<file path="src/rtl/fetch_unit_pkg.sv">
// Shared definitions for the instruction fetch stage: word geometry, the
// default boot address and the {pc, inst} entry carried through the buffer.
package fetch_unit_pkg;
    localparam int          XLEN             = 32;
    localparam int          INST_BYTES       = 4;
    localparam logic [31:0] DEFAULT_RESET_PC = 32'h0000_0000;
    // Canonical ADDI x0,x0,0 encoding, kept here for future bubble insertion.
    localparam logic [31:0] NOP_INST         = 32'h0000_0013;

    typedef struct packed {
        logic [XLEN-1:0] pc;
        logic [XLEN-1:0] inst;
    } fetch_entry_t;

    function automatic logic [XLEN-1:0] align_pc(input logic [XLEN-1:0] pc);
        return {pc[XLEN-1:2], 2'b00};
    endfunction
endpackage

</file>
<file path="src/rtl/fetch_unit_if.sv">
// Bundle of the memory request/response, decode handshake and redirect
// signals; master is the fetch unit, slave is the surrounding pipeline.
interface fetch_unit_if;
    import fetch_unit_pkg::*;

    logic            imem_req_valid;
    logic            imem_req_ready;
    logic [XLEN-1:0] imem_req_addr;
    logic            imem_rsp_valid;
    logic [XLEN-1:0] imem_rsp_data;
    logic            inst_valid;
    logic            inst_ready;
    logic [XLEN-1:0] inst_data;
    logic [XLEN-1:0] inst_pc;
    logic            redirect_valid;
    logic [XLEN-1:0] redirect_pc;

    modport master (
        output imem_req_valid, imem_req_addr,
        input  imem_req_ready, imem_rsp_valid, imem_rsp_data,
        output inst_valid, inst_data, inst_pc,
        input  inst_ready, redirect_valid, redirect_pc
    );

    modport slave (
        input  imem_req_valid, imem_req_addr,
        output imem_req_ready, imem_rsp_valid, imem_rsp_data,
        input  inst_valid, inst_data, inst_pc,
        output inst_ready, redirect_valid, redirect_pc
    );
endinterface

</file>
<file path="src/rtl/fetch_fifo.sv">
// Small synchronous buffer of {pc, inst} entries. Flush beats push; a pop in
// the flush cycle is simply absorbed by the clear.
module fetch_fifo
    import fetch_unit_pkg::*;
#(
    parameter  int DEPTH = 2,
    localparam int PW    = $clog2(DEPTH),
    localparam int CW    = $clog2(DEPTH + 1)
) (
    input  logic         clk,
    input  logic         reset,
    input  logic         i_push,
    input  fetch_entry_t i_push_data,
    input  logic         i_pop,
    input  logic         i_flush,
    output logic [CW-1:0] o_count,
    output fetch_entry_t o_head
);
    fetch_entry_t  r_mem [DEPTH];
    logic [PW-1:0] r_rd_ptr;
    logic [PW-1:0] r_wr_ptr;
    logic [CW-1:0] r_count;
    logic [DEPTH-1:0] w_slot_we;
    logic          w_pop;

    assign w_pop = i_pop & (r_count != '0);

    for (genvar gi = 0; gi < DEPTH; gi++) begin : g_slot_we
        assign w_slot_we[gi] = i_push & ~i_flush & (r_wr_ptr == PW'(gi));
    end

    always_ff @(posedge clk) begin
        if (reset) begin
            for (int i = 0; i < DEPTH; i++) r_mem[i] <= '0;
        end else begin
            for (int i = 0; i < DEPTH; i++) begin
                if (w_slot_we[i]) r_mem[i] <= i_push_data;
            end
        end
    end

    always_ff @(posedge clk) begin
        if (reset || i_flush) begin
            r_rd_ptr <= '0;
            r_wr_ptr <= '0;
            r_count  <= '0;
        end else begin
            if (i_push) r_wr_ptr <= r_wr_ptr + PW'(1);
            if (w_pop)  r_rd_ptr <= r_rd_ptr + PW'(1);
            r_count <= r_count + CW'(i_push) - CW'(w_pop);
        end
    end

    assign o_count = r_count;
    assign o_head  = r_mem[r_rd_ptr];
endmodule

</file>
<file path="src/rtl/fetch_unit.sv">
// Instruction fetch: owns the fetch PC, issues in-order word requests with
// credit-based buffer reservation, and discards responses made stale by a redirect.
module fetch_unit
    import fetch_unit_pkg::*;
#(
    parameter logic [31:0] RESET_PC        = DEFAULT_RESET_PC,
    parameter int          FIFO_DEPTH      = 2,
    parameter int          MAX_OUTSTANDING = 2
) (
    input logic          clk,
    input logic          reset,
    fetch_unit_if.master bus
);
    localparam int CW  = $clog2(MAX_OUTSTANDING + 1);
    localparam int FCW = $clog2(FIFO_DEPTH + 1);

    logic [XLEN-1:0] r_fetch_pc;
    logic [XLEN-1:0] r_rsp_pc;
    logic [CW-1:0]   r_outstanding;
    logic [CW-1:0]   r_drop;

    logic [CW-1:0]   w_live;
    logic [CW-1:0]   w_outstanding_next;
    logic [FCW-1:0]  w_fifo_count;
    fetch_entry_t    w_head;
    fetch_entry_t    w_push_entry;
    logic [31:0]     w_reserved;
    logic            w_inst_valid;
    logic            w_pop;
    logic            w_req_valid;
    logic            w_accept;
    logic            w_keep;
    logic [XLEN-1:0] w_redirect_pc;

    assign w_inst_valid = (w_fifo_count != '0);
    assign w_pop        = w_inst_valid & bus.inst_ready;
    assign w_live       = r_outstanding - r_drop;

    // Every request still expected to land counts against buffer space, so a
    // kept response always finds a free slot.
    assign w_reserved   = 32'(w_fifo_count) + 32'(w_live) - 32'(w_pop);
    assign w_req_valid  = ~reset
                        & (32'(r_outstanding) < 32'(MAX_OUTSTANDING))
                        & (w_reserved < 32'(FIFO_DEPTH));
    assign w_accept     = w_req_valid & bus.imem_req_ready;

    assign w_outstanding_next = r_outstanding + CW'(w_accept) - CW'(bus.imem_rsp_valid);
    assign w_keep        = bus.imem_rsp_valid & ~bus.redirect_valid & (r_drop == '0);
    assign w_redirect_pc = align_pc(bus.redirect_pc);
    assign w_push_entry  = '{pc: r_rsp_pc, inst: bus.imem_rsp_data};

    always_ff @(posedge clk) begin
        if (reset) begin
            r_fetch_pc    <= RESET_PC;
            r_rsp_pc      <= RESET_PC;
            r_outstanding <= '0;
            r_drop        <= '0;
        end else begin
            r_outstanding <= w_outstanding_next;
            if (bus.redirect_valid) begin
                // Everything still in flight after this edge belongs to the old stream.
                r_fetch_pc <= w_redirect_pc;
                r_rsp_pc   <= w_redirect_pc;
                r_drop     <= w_outstanding_next;
            end else begin
                if (w_accept) r_fetch_pc <= r_fetch_pc + 32'(INST_BYTES);
                if (bus.imem_rsp_valid) begin
                    if (r_drop != '0) r_drop   <= r_drop - CW'(1);
                    else              r_rsp_pc <= r_rsp_pc + 32'(INST_BYTES);
                end
            end
        end
    end

    fetch_fifo #(.DEPTH(FIFO_DEPTH)) u_fifo (
        .clk         (clk),
        .reset       (reset),
        .i_push      (w_keep),
        .i_push_data (w_push_entry),
        .i_pop       (w_pop),
        .i_flush     (bus.redirect_valid),
        .o_count     (w_fifo_count),
        .o_head      (w_head)
    );

    assign bus.imem_req_valid = w_req_valid;
    assign bus.imem_req_addr  = r_fetch_pc;
    assign bus.inst_valid     = w_inst_valid;
    assign bus.inst_data      = w_head.inst;
    assign bus.inst_pc        = w_head.pc;
endmodule
</file>
<file path="src/flat_wrapper.sv">
// flat-port wrapper written by rule: the top's interface ports become plain ports
module fetch_unit_flat import fetch_unit_pkg::*;
#(
    parameter logic [31:0] RESET_PC        = DEFAULT_RESET_PC,
    parameter int          FIFO_DEPTH      = 2,
    parameter int          MAX_OUTSTANDING = 2
)
  (clk, reset, bus_imem_req_valid, bus_imem_req_addr, bus_imem_req_ready, bus_imem_rsp_valid, bus_imem_rsp_data, bus_inst_valid, bus_inst_data, bus_inst_pc, bus_inst_ready, bus_redirect_valid, bus_redirect_pc);
  fetch_unit_if bus_i ();
  input logic clk;
  input logic reset;
  output wire logic [$bits(bus_i.imem_req_valid)-1:0] bus_imem_req_valid;
  output wire logic [$bits(bus_i.imem_req_addr)-1:0] bus_imem_req_addr;
  input wire logic [$bits(bus_i.imem_req_ready)-1:0] bus_imem_req_ready;
  input wire logic [$bits(bus_i.imem_rsp_valid)-1:0] bus_imem_rsp_valid;
  input wire logic [$bits(bus_i.imem_rsp_data)-1:0] bus_imem_rsp_data;
  output wire logic [$bits(bus_i.inst_valid)-1:0] bus_inst_valid;
  output wire logic [$bits(bus_i.inst_data)-1:0] bus_inst_data;
  output wire logic [$bits(bus_i.inst_pc)-1:0] bus_inst_pc;
  input wire logic [$bits(bus_i.inst_ready)-1:0] bus_inst_ready;
  input wire logic [$bits(bus_i.redirect_valid)-1:0] bus_redirect_valid;
  input wire logic [$bits(bus_i.redirect_pc)-1:0] bus_redirect_pc;
  assign bus_imem_req_valid = bus_i.imem_req_valid;
  assign bus_imem_req_addr = bus_i.imem_req_addr;
  assign bus_i.imem_req_ready = bus_imem_req_ready;
  assign bus_i.imem_rsp_valid = bus_imem_rsp_valid;
  assign bus_i.imem_rsp_data = bus_imem_rsp_data;
  assign bus_inst_valid = bus_i.inst_valid;
  assign bus_inst_data = bus_i.inst_data;
  assign bus_inst_pc = bus_i.inst_pc;
  assign bus_i.inst_ready = bus_inst_ready;
  assign bus_i.redirect_valid = bus_redirect_valid;
  assign bus_i.redirect_pc = bus_redirect_pc;
  fetch_unit #(.RESET_PC(RESET_PC), .FIFO_DEPTH(FIFO_DEPTH), .MAX_OUTSTANDING(MAX_OUTSTANDING)) u_core (.clk(clk), .reset(reset), .bus(bus_i));
endmodule
</file>
<file path="config.mk">
export PLATFORM = ihp-sg13g2
export DESIGN_NAME = fetch_unit_flat
export DESIGN_NICKNAME = d
export VERILOG_FILES = /design/src/rtl/fetch_unit_pkg.sv /design/src/rtl/fetch_unit_if.sv /design/src/rtl/fetch_fifo.sv /design/src/rtl/fetch_unit.sv /design/src/flat_wrapper.sv
export SDC_FILE = /design/constraint.sdc
export NUM_CORES = 1
export LEC_CHECK = 0
export ABC_CLOCK_PERIOD_IN_PS = 1600
export BUFFER_PORTS_ARGS = -buffer_cell sg13g2_buf_1
export CORE_UTILIZATION = 40
export DETAILED_ROUTE_END_ITERATION = 10
export GPL_TIMING_DRIVEN = 1
export PLACE_DENSITY = 0.6
export SKIP_CTS_REPAIR_TIMING = 1
export SLEW_MARGIN = 15
export SYNTH_ARGS = -nofsm -noshare
export SYNTH_HDL_FRONTEND = slang
export SYNTH_SLANG_ARGS = --single-unit
</file>
<file path="constraint.sdc">
create_clock -name clk -period 1.6 [get_ports clk]
set_input_delay 0.4 -clock clk [delete_from_list [all_inputs] [get_ports clk]]
set_output_delay 0.4 -clock clk [all_outputs]
set_load 0.1 [all_outputs]
</file>
After elaboration in Yosys (flattened, before gate mapping). Memory sizes are Yosys's and may differ from the RTL's. A register that Yosys moved wholly into a read port is not among the register bits. Cells that the tools add are included.

$add $sub $neg: 12. Order comparisons: 2. Equal/unequal tests: 1. Multiplexer cells: 20. Bitwise logic cells: 16. Reductions and logical operators: 11.

Operators with widths (number): $mux W32 (5); $mux W64 (2); $add A32 B3 Y32 const B (2); $lt A32 B2 Y1 const B (1); $sub A32 B1 Y32 (1); $and A1 B1 Y1 (10); $mux W1 (10); $reduce_bool A2 Y1 (5); $mux W2 (3); $reduce_and A2 Y1 (3); $add A2 B1 Y2 (2); $not A1 Y1 (4); $sub A2 B1 Y2 (2); $add A2 B2 Y3 (1); $add A1 B1 Y1 const B (2); $logic_not A2 Y1 (1); $lt A2 B2 Y1 const B (1); $ne A2 B2 Y1 const B (1); $or A1 B1 Y1 (2); $reduce_or A2 Y1 (1); $sub A2 B1 Y2 const B (1); $sub A2 B2 Y2 (1); $logic_or A1 B1 Y1 (1).

Flip-flop bits (word level): 72. Memory bits (writable): 128. Bits of input ports: 70. Output and inout port bits: 98. Word-level logic and storage cells: 72. Memories: 1.

Memories: u_core.u_fifo.r_mem (words 2, bits a word 64, rd ports 1, clocked after memory_dff 1, wr ports 2, line fetch_fifo.sv:19) `fetch_entry_t r_mem [DEPTH];`.

Depth between registers and ports, before layout. Gate-level depths: netlist of the first run.

Depth after elaboration: 9. Mapped depth: 9. Mapped depth without buffers: 6.

Hierarchy. Synthesis of the first run repeated with hierarchy kept, for this count alone.

Cell total of the unflattened synthesis: 1070. Area total of the unflattened synthesis: 18619.4 um2.

Modules (own cells, without submodules): fetch_fifo (instances 1, cells each 676, area each 12143.8 um2, sequential area each 6515.5 um2); fetch_unit (instances 1, cells each 394, area each 6475.6 um2, sequential area each 3135.3 um2).

Worst setup path before layout of the first run. No wires, ideal clock.

Path kind: input port to output port. Start point: in bus_inst_ready. End point: out bus_imem_req_valid. Arrival: 1.503 ns. Data required time: 1.200 ns. Path slack: -0.303 ns. Stages on the path: 5. Path buffers: 1. Cell sequence: nand2b_1 > a221oi_1 > nor2_2 > buf_4 > nor2b_1.

Word-level cells in the longest chain between the ends: 4.

Ends and longest elaborated chain: from (decl) (line flat_wrapper.sv:20) `input wire logic [$bits(bus_i.inst_ready)-1:0] bus_inst_ready;`; $and A1 B1 Y1 (line fetch_unit.sv:36) `assign w_pop = w_inst_valid & bus.inst_ready;`; $sub A32 B1 Y32 (line fetch_unit.sv:41) `assign w_reserved = 32'(w_fifo_count) + 32'(w_live) - 32'(w_pop);`; $lt A32 B2 Y1 (line fetch_unit.sv:44) `& (w_reserved < 32'(FIFO_DEPTH));`; $and A1 B1 Y1 (line fetch_unit.sv:44); to (decl) (line flat_wrapper.sv:12) `output wire logic [$bits(bus_i.imem_req_valid)-1:0] bus_imem_req_valid;`.

No other way between the ends.

Final worst setup path of the first run.
Start point: reg u_core.u_fifo.r_count[0], in the netlist u_core.u_fifo.o_count[0]. End point: out bus_imem_req_valid.

Word-level cells in the longest chain between the ends: 5. Elaborated cells on any way between the ends: 6. Those cells by class: add/sub (2); order compare (1); bitwise (2); reduce/logical (1).

Ends and longest elaborated chain: from (decl) (line fetch_fifo.sv:22) `logic [CW-1:0] r_count;`; from (signal assigned) (line fetch_fifo.sv:50) `r_count <= r_count + CW'(i_push) - CW'(w_pop);`; branches (longest 2 deep; another with $add A2 B2 Y3); $sub A32 B1 Y32 * (line fetch_unit.sv:41); $lt A32 B2 Y1 * (line fetch_unit.sv:44); $and A1 B1 Y1 * (line fetch_unit.sv:44).

Every way passes the cells marked *.

==> summary.md, run 1 <==
| Metric | Value |
|---|---|
| Outcome | `finished, violations left` |
| Violated checks | `max-fanout violations, negative setup slack` |
| # DRC | `0` |
| Peak clock frequency supported by timing | `0.615 GHz` |
| Critical register-to-register path startpoint | `u_core.r_drop[0]` |
| Fraction of final layout cells with drive strength greater than 1 | `14.6%` |
| Total via count after detailed routing | `7335` |
| Max-cap viol count | `0` |
| Top-count cell post-synth | `dfrbpq_1` |
| Count of mapped cells out of synthesis | `920` |
| Final period demand of the worst path | `approximately 1600 ps` |
| Final core utilization | `55.4%` |
| Yosys top cell by area | `dfrbpq_1` |
| Post-layout worst setup margin | `-25.2 ps` |
| Slack of the worst reg-to-reg path | `110 ps` |
| Final Cycle Share | `102%` |
| Crit path max fanout | `6` |
| Number of buffer cells added on primary ports | `between 150 and 200` |
| Overflow left after global routing | `0` |
| Area inside the core boundary | `slightly above 40000 µm²` |
| Setup Viol. Count Final | `1` |
| Number of standard-cell rows in the floorplan | `between 50 and 60` |
| Final ANT Viol Nets | `0` |
| Iter 0 DRT Violations | `roughly 260` |
| Via count of the first global-routing pass | `7872` |
| Maximum number of pins on one net before global-route repair | `17` |
| Total number of tap cells | `0` |
| Number of nets in the layout | `1446` |
| Type of element launching the critical path | `register` |
| Part of the Yosys area used for sequential elements | `a little under three fifths` |
| Worst slew pin tran | `~440 ps` |
| Initial antenna violation count | `0` |
| Leading cell types by count after synthesis | `dfrbpq_1 (193), inv_1 (148), a22oi_1 (124), a21oi_1 (66), buf_1 (66)` |
| Total global-route track usage | `slightly below 8%` |
| Kind of end point of the critical path | `primary output` |
| Io pins | `168` |
| Final Max Slew Viols | `0` |
| Dominant register cell in the synthesized netlist | `dfrbpq_1` |
| Final Routed Wirelength | `roughly 34 mm` |
| Drt first pass iters | `4` |
| Worst hold path class | `input port to register` |
| Weighted congestion reported at the end of routability-driven placement | `~0.53` |
| Detail Placement HPWL | `roughly 27 mm` |
| Overall die width | `239 µm` |
| CTS tree | `built` |
| Critical register-to-register path endpoint | `u_core.r_rsp_pc[17]` |
| Depth of the worst register-to-register path | `10` |
| Required time at the worst-slack endpoint | `1200 ps` |
| CP arrival | `1230 ps` |
| Power per cell area | `560 nW/µm²` |
| Yosys top cell area share | `56.7%` |
| Initial cell density of the core | `40.8%` |
| Leading cell types by total area after synthesis | `dfrbpq_1 (57%), a22oi_1 (8.1%), mux2_1 (6.9%)` |
| Overall power | `0.0127 W` |
| Worst min-delay path endpoint | `u_core.u_fifo.r_mem[1][23]` |
| Syn-to-layout area delta | `35.6%` |
| Post-synthesis register bit count | `around 190` |
| Worst hold path depth | `3` |
| Clock skew after layout | `5.19 ps` |
| Area of the mapped netlist | `~17000 µm²` |
| Maximum clock path buffer count | `3` |
| Sum of negative setup slack | `-25.2 ps` |
| Relative slew margins | `82.6%` |
| Number of CTS-inserted buffers | `49` |
| Worst hold-check slack | `220 ps` |
| Hold Vio Cnt, Final | `0` |
| Die height | `between 200 and 250 µm` |
| Synth Warn # | `1` |
| CTS clock-pin slew for the worst setup and hold paths | `roughly 30 ps` |
| Average via count per standard cell | `around 5.3` |
| Maximum vdd drop | `11.8 mV` |
| First-pass GRT wire length | `about 53 mm` |
| Number of library cell types mapped by synthesis | `36` |
| Mean post-synth cell area | `18.1 µm²` |
| Post-detailed-route wirelength per cell | `24.4 µm` |
| Number of sinks handled by clock tree synthesis | `193` |
| Worst setup path class | `register to primary output` |
| Root Driver | `buf_8` |
| Pins over their fanout limit | `1` |
| Maximum level of the CTS H-tree | `5` |
| RSZ-0062 raised after global routing | `true` |
| Full die area | `57300 µm²` |
| Final antenna diode count | `0` |
| Hold Crit Start | `bus_imem_rsp_data[23]` |
| Static Leakage | `between 1000 and 1500 nW` |
| Source-to-sink clock delay at the later pin of the worst-skew pair | `370 ps` |
[kinds of logic (layout without fill, tap and decap cells)]
group | Yosys count | in the layout | share of synthesized area, %
AOI/OAI and AO/OA | 238 | 238 | 14.4
buffers and inverters | 229 | 490 | 9.12
DFF | 193 | 193 | 56.7
and+or+nand+nor | 141 | 141 | 8.13
muxes | 63 | 63 | 6.85
xor gates and xnor gates | 54 | 54 | 4.70
other | 2 | 197 | 0.0870
[area by class of cell]
class | count | area (µm²)
clock buffer | 50 | 1510
clock inverter | 1 | 5.44
fill | 2210 | 18200
inverter | 148 | 806
multi-input combinational | 496 | 5710
sequential | 193 | 9480
tie | 197 | 1430
timing repair buffer | 291 | 3690
[power breakdown]
part	switching, W	internal [W]
combinational	0.000897	0.000454
clock	0.00144	0.00297
sequential	0.000118	0.00679
total	0.00246	0.0102
[how the worst max path moves through the flow]
stage                                   from                           to  slack, ps  cells after the start
CTS                                 register            bus_inst_data[26]       -280                      3
floorplan                     bus_inst_ready           bus_imem_req_valid        -20                      5
detailed placement            bus_inst_ready  u_core.bus.imem_req_addr[4]        -30                     10
finish              u_core.u_fifo.o_count[0]           bus_imem_req_valid        -30                      6
global route                u_core.r_drop[0]           bus_imem_req_valid       -100                      6
global placement              bus_inst_ready  u_core.bus.imem_req_addr[4]        -40                     10
[placed cells by master (no fill, tap or decap), types with 14 or more instances in the layout]
master / instances
a21oi_1: 66
a22oi_1: 124
buf_1: 165
buf_16: 21
buf_2: 24
buf_4: 28
buf_8: 103
dfrbpq_1: 180
inv_1: 149
mux2_1: 59
nand3_1: 18
nand4_1: 14
nor2_1: 24
nor3_1: 18
o21ai_1: 41
tiehi: 193
xnor2_1: 40
xor2_1: 14
[registers in the layout (all words and copies together), names as in the netlist, named ones only]
register and count:
u_core.u_fifo.r_mem 124, u_core.r_drop 2, u_core.r_outstanding 2, u_core.u_fifo.r_wr_ptr 1
u_core.r_rsp_pc 30, u_core.u_fifo.o_count 2, u_core.bus.imem_req_addr 30, u_core.u_fifo.r_rd_ptr 1
[per-stage QoR]
step	setup slack [ps]	cell area (µm²)	cells
2_1_floorplan	-16.5	18100	1115
3_3_place_gp	-41.4	20800	1316
3_5_place_dp	-33.6	20800	1316
4_1_cts	-276	22300	1367
5_1_grt	-96.9	22600	1376
6_report	-25.2	22600	1376
[per-layer routing]
metal	wire length, µm	GRT usage (%)	share of wire [%]
Metal3	16500	13.9	49
Metal4	391	0	1.2
Metal5	29	0	0.087
Metal2	16600	17.9	50
[critical path: stages, from the launching register on]
cell and delay (ps):
dfrbpq_2 200, nand2b_1 110, a221oi_1 180, buf_2 140
nor2_2 40, nor2b_2 60, buf_8 120
Note: power is estimated with default switching activity, not from simulation.
==> run 2: changes to the inputs <==
--- a/config.mk
+++ b/config.mk
@@ -5,14 +5,16 @@
 export SDC_FILE = /design/constraint.sdc
 export NUM_CORES = 1
 export LEC_CHECK = 0
-export ABC_CLOCK_PERIOD_IN_PS = 1600
+export ABC_CLOCK_PERIOD_IN_PS = 1370
 export BUFFER_PORTS_ARGS = -buffer_cell sg13g2_buf_1
 export CORE_UTILIZATION = 40
 export DETAILED_ROUTE_END_ITERATION = 10
 export GPL_TIMING_DRIVEN = 1
-export PLACE_DENSITY = 0.6
+export HOLD_SLACK_MARGIN = 0.05
+export PLACE_DENSITY = 0.62
 export SKIP_CTS_REPAIR_TIMING = 1
 export SLEW_MARGIN = 15
 export SYNTH_ARGS = -nofsm -noshare
 export SYNTH_HDL_FRONTEND = slang
+export SYNTH_HIERARCHICAL = 1
 export SYNTH_SLANG_ARGS = --single-unit
==> constraint.sdc (replaced) <==
create_clock -name clk -period 1.37 [get_ports clk]
set_input_delay 0.3425 -clock clk [delete_from_list [all_inputs] [get_ports clk]]
set_output_delay 0.3425 -clock clk [all_outputs]
set_load 0.1 [all_outputs]
==> summary.md, run 2 <==
| Metric | Value |
|---|---|
| Maximum level of the CTS H-tree | `5 (unchanged)` |
| Area inside the core boundary | `45500 µm² (+11%)` |
| Average via count per standard cell | `5.45 (+2.3%)` |
| Placed cell count | `1580 (+20%)` |
| Violated checks | `max-fanout violations, negative setup slack` |
| Max-cap viol count | `0 (unchanged)` |
| Dominant register cell in the synthesized netlist | `dfrbpq_1` |
| Yosys top cell area share | `51.8% (-4.8 points)` |
| Die height | `251 µm (+4.8%)` |
| Complex-gate fraction of the synthesized area | `14.5% (+0.045 points)` |
| Initial antenna violation count | `0 (unchanged)` |
| Pins over their fanout limit | `1 (unchanged)` |
| Metal2 layer wirelength in the final routing | `20.9 mm (+26%)` |
| Worst setup path class | `register to primary output` |
| Worst hold path class | `input port to register` |
| Type of element launching the critical path | `register` |
| Drt first pass iters | `4 (unchanged)` |
| Dominant combinational cell family by area after synthesis | `simple AND/OR/NAND/NOR gates` |
| Post-layout worst setup margin | `-328 ps (-303 ps)` |
| Total via count after detailed routing | `9088 (+24%)` |
| Series of cell instances along the critical path | `nand3b_1 -> a221oi_1 -> o21ai_1 -> buf_8 -> buf_16 -> inv_8 -> buf_16` |
| Cell type of the slowest stage on the worst timing path | `dfrbpq_2` |
| Hold Crit Start | `bus_imem_rsp_data[30]` |
| Iter 0 DRT Violations | `494 (+89%)` |
| CTS tree | `built` |
| Metal3 Wirelength | `18.5 mm (+12%)` |
| Cell with the most instances on the worst path | `buf_16` |
| Top-count cell post-synth | `dfrbpq_1` |
| Weighted congestion reported at the end of routability-driven placement | `0.529 (-1.0%)` |
| Maximum vdd drop | `11.4 mV (-4.0%)` |
| Overflow left after global routing | `0 (unchanged)` |
| Number of nets in the layout | `1734 (+20%)` |
| Simple-gate portion of the synthesized area | `17.1% (+8.9 points)` |
| Syn-to-layout area delta | `42.4%` |
| Maximum number of pins on one net before global-route repair | `17 (unchanged)` |
| Final Cycle Share | `124%` |
| Kind of cell adding the most delay to the critical path | `compound AO/OA/AOI/OAI gates` |
| Filler cell count in the final layout | `2381 (+7.7%)` |
| Setup Viol. Count Final | `75 (+74)` |
| Relative slew margins | `82.8% (+0.19 points)` |
| Number of CTS-inserted buffers | `49 (unchanged)` |
| Finished Layout Cells | `1667 (+21%)` |
| Sum of negative setup slack | `-6200 ps (-6170 ps)` |
| Final Max Slew Viols | `0 (unchanged)` |
| Total number of tap cells | `0 (unchanged)` |
| Worst hold-check slack | `160 ps (-60.5 ps)` |
| Detail Placement HPWL | `30.9 mm (+16%)` |
| Count of mapped cells out of synthesis | `1070 (+16%)` |
| # DRC | `0 (unchanged)` |
| Post-synthesis register bit count | `197 (+2.1%)` |
| Worst slew pin tran | `432 ps (-4.67 ps)` |
| Leading cell types by total area after synthesis | `dfrbpq_1 (52%), a21oi_1 (9.2%), nand3_1 (6.9%)` |
| Register containing the most flip-flops in the final layout | `u_core/u_fifo/r_mem` |
| Most common cell after layout, fill and taps aside | `buf_1` |
| Area of the mapped netlist | `18600 µm² (+12%)` |
| Final core utilization | `58.2% (+2.9 points)` |
| Number of sinks handled by clock tree synthesis | `197 (+2.1%)` |
| Metal4 routed wirelength | `507 µm (+30%)` |
| Static Leakage | `1400 nW (+7.3%)` |
| Crit path largest cell delay | `190 ps (about the same)` |
| Buffers & Inverters on Critical Path | `4 (+2)` |
| Initial cell density of the core | `40.9% (+0.065 points)` |
| Multiplexer share of the synthesized area | `6.43% (-0.42 points)` |
| Number of buffer cells added on primary ports | `163 (+1.2%)` |
| Worst setup path startpoint | `u_core/r_outstanding[0]` |
| Fraction of final layout cells with drive strength greater than 1 | `18.2% (+3.6 points)` |
| Part of the Yosys area used for sequential elements | `51.8% (-4.8 points)` |
| Kind of end point of the critical path | `primary output` |
| Leading cell types by count after synthesis | `dfrbpq_1 (197), a21oi_1 (188), nand3_1 (142), o21ai_1 (99), nand2_1 (83)` |
| CTS clock-pin slew for the worst setup and hold paths | `30 ps (about the same)` |
| Mean post-synth cell area | `17.4 µm² (-4.1%)` |
| Final ANT Viol Nets | `0 (unchanged)` |
| Maximum clock path buffer count | `3 (unchanged)` |
| Outcome | `finished, violations left` |
| Full die area | `62900 µm² (+9.8%)` |
| Power per cell area | `562 nW/µm² (+0.38%)` |
| Synth Warn # | `5 (+4)` |
| Final Routed Wirelength | `39.9 mm (+19%)` |
| Final period demand of the worst path | `1700 ps` |
| Io pins | `168 (unchanged)` |
| Number of library cell types mapped by synthesis | `34 (-5.6%)` |
| Root Driver | `buf_8` |
| Required time at the worst-slack endpoint | `1030 ps (-170 ps)` |
| Via count of the first global-routing pass | `9496 (+21%)` |
| Critical register-to-register path startpoint | `u_core/r_outstanding[0]` |
| Overall die width | `251 µm (+4.8%)` |
| Max FFs per register | `128 (+3.2%)` |
| CP arrival | `1360 ps (+130 ps)` |
| Number of standard-cell rows in the floorplan | `56 (+5.7%)` |
| Most frequent cells in the layout | `buf_1 (248), tiehi (197), a21oi_1 (187), dfrbpq_1 (176), nand3_1 (142)` |
| Peak clock frequency supported by timing | `0.589 GHz` |
| Hold Vio Cnt, Final | `0 (unchanged)` |
| Post-detailed-route wirelength per cell | `23.9 µm (-1.7%)` |
| Clock skew after layout | `5.69 ps (+0.498 ps)` |
| RSZ-0062 raised after global routing | `true` |
| Share of the synthesized netlist area taken by xor and xnor gates | `3.98% (-0.72 points)` |
| Final antenna diode count | `0 (unchanged)` |
| Crit path max fanout | `4 (-2)` |
| First-pass GRT wire length | `61.6 mm (+17%)` |
| Yosys top cell by area | `dfrbpq_1` |
| Total global-route track usage | `8.26% (+0.40 points)` |
| Source-to-sink clock delay at the later pin of the worst-skew pair | `370 ps (about the same)` |
## run 2: cell types whose count changed after synthesis, sizes merged, moves of 5 or more
| cell | change |
|---|---|
| nor3 | +13 |
| and4 | +5 |
| inv | -130 |
| o21ai | +58 |
| nand2 | +70 |
| and3 | +5 |
| buf | +13 |
| a21oi | +121 |
| nor2 | -12 |
| nand3 | +124 |
| a22oi | -124 |
## run 2: cell type report
class                   instances  area [µm²]  share of cell area (%)
clock inverters                 5        27.2                   0.103
multi-input cells             758        8030                    30.3
inverters                      18         112                   0.424
flip-flops and latches        197        9690                    36.6
clock buffers                  49        1500                    5.67
tie cells                     203        1470                    5.56
repair buffers                437        5670                    21.4
## run 2: report_power, final
group / internal, W / switching (W)
Clock: 0.00348 / 0.00178
Sequential: 0.00802 / 0.0000938
Combinational: 0.000547 / 0.000987
## run 2: final timing paths
check | endpoint | slack, ps | depth (start not counted)
worst max-delay path | bus_imem_req_valid | -330 | 7
worst min-delay path | u_core/u_fifo/r_mem[1][30] | 160 | 3
worst max register to register | u_core/bus.imem_req_addr[7] | -60 | 9
worst min register to register | u_core/u_fifo/r_mem[1][34] | 300 | 2
## run 2: cells by family after synthesis
kind of cell           after synthesis
AND/OR/NAND/NOR                    347
other                                3
flip-flops                         197
XOR/XNOR                            51
buffers and inverters              112
AO/OA/AOI/OAI                      294
multiplexers                        66
## run 2: tightest hold or removal path, delay by kind of cell
family                 cells  cell delay (ps)
AOI/OAI and AO/OA          1               50
buffers and inverters      1               60
and+or+nand+nor            1               40
## run 2: routing by layer
metal	vias up	track usage, %	part of all wire (%)
Metal1	4949	-	-
Metal2	4032	19.3	52
Metal3	107	14.1	46
Metal4	0	0.0829	1.3
Metal5	-	0	0
## run 2: stage by stage
stage | area, µm² | setup WS (ps) | power (W)
3_3_place_gp | 23800 | -191 | 0.00961
4_1_cts | 25300 | -432 | 0.0149
5_1_grt | 26500 | -430 | 0.0154
2_1_floorplan | 20200 | -31.8 | 0.00909
6_report | 26500 | -328 | 0.0149
3_5_place_dp | 23800 | -216 | 0.00962
==> run 3: changes to the inputs <==
--- a/config.mk
+++ b/config.mk
@@ -7,11 +7,12 @@
 export LEC_CHECK = 0
 export ABC_CLOCK_PERIOD_IN_PS = 1370
 export BUFFER_PORTS_ARGS = -buffer_cell sg13g2_buf_1
+export CORE_ASPECT_RATIO = 1.2
 export CORE_UTILIZATION = 40
 export DETAILED_ROUTE_END_ITERATION = 10
 export GPL_TIMING_DRIVEN = 1
 export HOLD_SLACK_MARGIN = 0.05
-export PLACE_DENSITY = 0.62
+export PLACE_DENSITY_LB_ADDON = 0.12
 export SKIP_CTS_REPAIR_TIMING = 1
 export SLEW_MARGIN = 15
 export SYNTH_ARGS = -nofsm -noshare
==> summary.md, run 3 (synthesis gave the netlist of run 2 again) <==
| Metric | Value |
|---|---|
| Static Leakage | `1400 nW (+0.10%)` |
| Cell type of the slowest stage on the worst timing path | `dfrbpq_2` |
| Maximum clock path buffer count | `3 (unchanged)` |
| First-pass GRT wire length | `60.6 mm (-1.6%)` |
| Maximum level of the CTS H-tree | `5 (unchanged)` |
| Register containing the most flip-flops in the final layout | `u_core/u_fifo/r_mem` |
| Worst-case setup slack after placement | `-278 ps (-61.4 ps)` |
| Number of CTS-inserted buffers | `49 (unchanged)` |
| Max-cap viol count | `0 (unchanged)` |
| Hold Vio Cnt, Final | `0 (unchanged)` |
| Post-detailed-route wirelength per cell | `23.8 µm (-0.66%)` |
| Power per cell area | `557 nW/µm² (-0.90%)` |
| Worst setup path class | `register to primary output` |
| Clock skew after layout | `7.40 ps (+1.71 ps)` |
| # DRC | `0 (unchanged)` |
| Post-layout worst setup margin | `-236 ps (+92.3 ps)` |
| Worst slew pin tran | `428 ps (-3.62 ps)` |
| Post-route cell area | `26800 µm² (+1.0%)` |
| Violated checks | `max-fanout violations, negative setup slack` |
| Crit path max fanout | `5 (+1)` |
| Detail Placement HPWL | `30.2 mm (-2.4%)` |
| Final Routed Wirelength | `39.7 mm (-0.54%)` |
| Source-to-sink clock delay at the later pin of the worst-skew pair | `380 ps (about the same)` |
| CTS tree | `built` |
| Initial cell density of the core | `40.5% (-0.44 points)` |
| Outcome | `finished, violations left` |
| Series of cell instances along the critical path | `or2_1 -> a221oi_1 -> o21ai_1 -> buf_4 -> buf_8 -> inv_8 -> buf_16` |
| Peak clock frequency supported by timing | `0.623 GHz (+5.7%)` |
| Most frequent cells in the layout | `buf_1 (232), tiehi (197), a21oi_1 (185), dfrbpq_1 (177), buf_8 (152)` |
| CTS clock-pin slew for the worst setup and hold paths | `30 ps (about the same)` |
| Max FFs per register | `128 (unchanged)` |
| Kind of cell adding the most delay to the critical path | `buffers and inverters` |
| Total global-route track usage | `8.14% (-0.12 points)` |
| Number of buffer cells added on primary ports | `163 (unchanged)` |
| Crit path largest cell delay | `200 ps (about the same)` |
| Maximum number of pins on one net before global-route repair | `17 (unchanged)` |
| Setup Viol. Count Final | `170 (+130%)` |
| Fraction of final layout cells with drive strength greater than 1 | `19.2% (+0.94 points)` |
| Sum of negative setup slack | `-8590 ps (-2390 ps)` |
| Syn-to-layout area delta | `43.8%` |
| Drt first pass iters | `4 (unchanged)` |
| RSZ-0062 raised after global routing | `true` |
| Total via count after detailed routing | `9112 (+0.26%)` |
| Worst hold path class | `input port to register` |
| Worst hold-check slack | `160 ps (+0.434 ps)` |
| Maximum vdd drop | `15.1 mV (+32%)` |
| Area inside the core boundary | `46000 µm² (+1.1%)` |
| Weighted congestion reported at the end of routability-driven placement | `0.522 (-1.2%)` |
| Final ANT Viol Nets | `0 (unchanged)` |
| Metal2 layer wirelength in the final routing | `20.8 mm (-0.77%)` |
| Via count of the first global-routing pass | `9417 (-0.83%)` |
| Required time at the worst-slack endpoint | `1030 ps (about the same)` |
| Final period demand of the worst path | `1610 ps (-92.3 ps)` |
| Pins over their fanout limit | `1 (unchanged)` |
| Overall die width | `232 µm (-7.5%)` |
| Die height | `271 µm (+8.2%)` |
| Relative slew margins | `82.9% (+0.14 points)` |
| Initial antenna violation count | `0 (unchanged)` |
| Overflow left after global routing | `0 (unchanged)` |
| Total number of tap cells | `0 (unchanged)` |
| Kind of end point of the critical path | `primary output` |
| Type of element launching the critical path | `register` |
| Final antenna diode count | `0 (unchanged)` |
| Number of nets in the layout | `1735 (+0.058%)` |
| Metal3 Wirelength | `18.3 mm (-0.86%)` |
| Metal4 routed wirelength | `609 µm (+20%)` |
| Full die area | `62900 µm² (about the same)` |
| Io pins | `168 (unchanged)` |
| Iter 0 DRT Violations | `393 (-20%)` |
| Buffers & Inverters on Critical Path | `4 (unchanged)` |
| Average via count per standard cell | `5.46 (+0.14%)` |
| Root Driver | `buf_8` |
| Dpl cell area | `24000 µm² (+0.65%)` |
| Number of standard-cell rows in the floorplan | `62 (+11%)` |
| Final Cycle Share | `117% (-6.7 points)` |
| Final Max Slew Viols | `0 (unchanged)` |
| Filler cell count in the final layout | `2493 (+4.7%)` |
| Number of sinks handled by clock tree synthesis | `197 (unchanged)` |
| CP arrival | `1260 ps (-100 ps)` |
| Most common cell after layout, fill and taps aside | `buf_1` |
## run 3: worst min-delay path, stage by stage
cell and delay (ps):
buf_1 60, nand3_1 40, a21oi_1 50
## run 3: per-stage QoR
step	instances	power (W)	util [%]
global route	1669	0.0154	58.2
detailed placement	1578	0.00963	52.1
CTS	1633	0.0150	55.4
global placement	1577	0.00962	52.1
floorplan	1270	0.00909	-
finish	1669	0.0149	58.2
## run 3: power breakdown
group          total (W)  switching, W  internal, W
registers        0.00811     0.0000884      0.00802
clock network    0.00527       0.00178      0.00349
logic            0.00154      0.000980     0.000560
## run 3: cell type report
class	instances	area, µm²	share of cell area [%]
clock buffer	50	1510	5.64
clock inverter	5	27.2	0.102
inverter	18	112	0.420
multi-input combinational	758	8030	30.0
sequential	197	9690	36.2
tie	203	1470	5.50
timing repair buffer	438	5930	22.1
## run 3: metal layers
metal / vias to the layer above / GRT usage, % / part of all wire, %
Metal4: 0 / 0.0980 / 1.5
Metal3: 103 / 13.6 / 46
Metal2: 4044 / 19.5 / 52
Metal5: - / 0 / 0
Metal1: 4965 / - / -
## run 3: final timing paths
path | start | to | slack, ps | depth (start not counted)
worst max-delay path | u_core/r_drop[1] | bus_imem_req_valid | -240 | 7
worst min-delay path | bus_imem_rsp_data[17] | u_core/u_fifo/r_mem[1][17] | 160 | 3
worst max register to register | u_core/r_drop[0] | u_core/u_fifo/r_mem[0][47] | -110 | 11
worst min register to register | u_core/u_fifo/r_mem[1][9] | u_core/u_fifo/r_mem[1][9] | 300 | 2
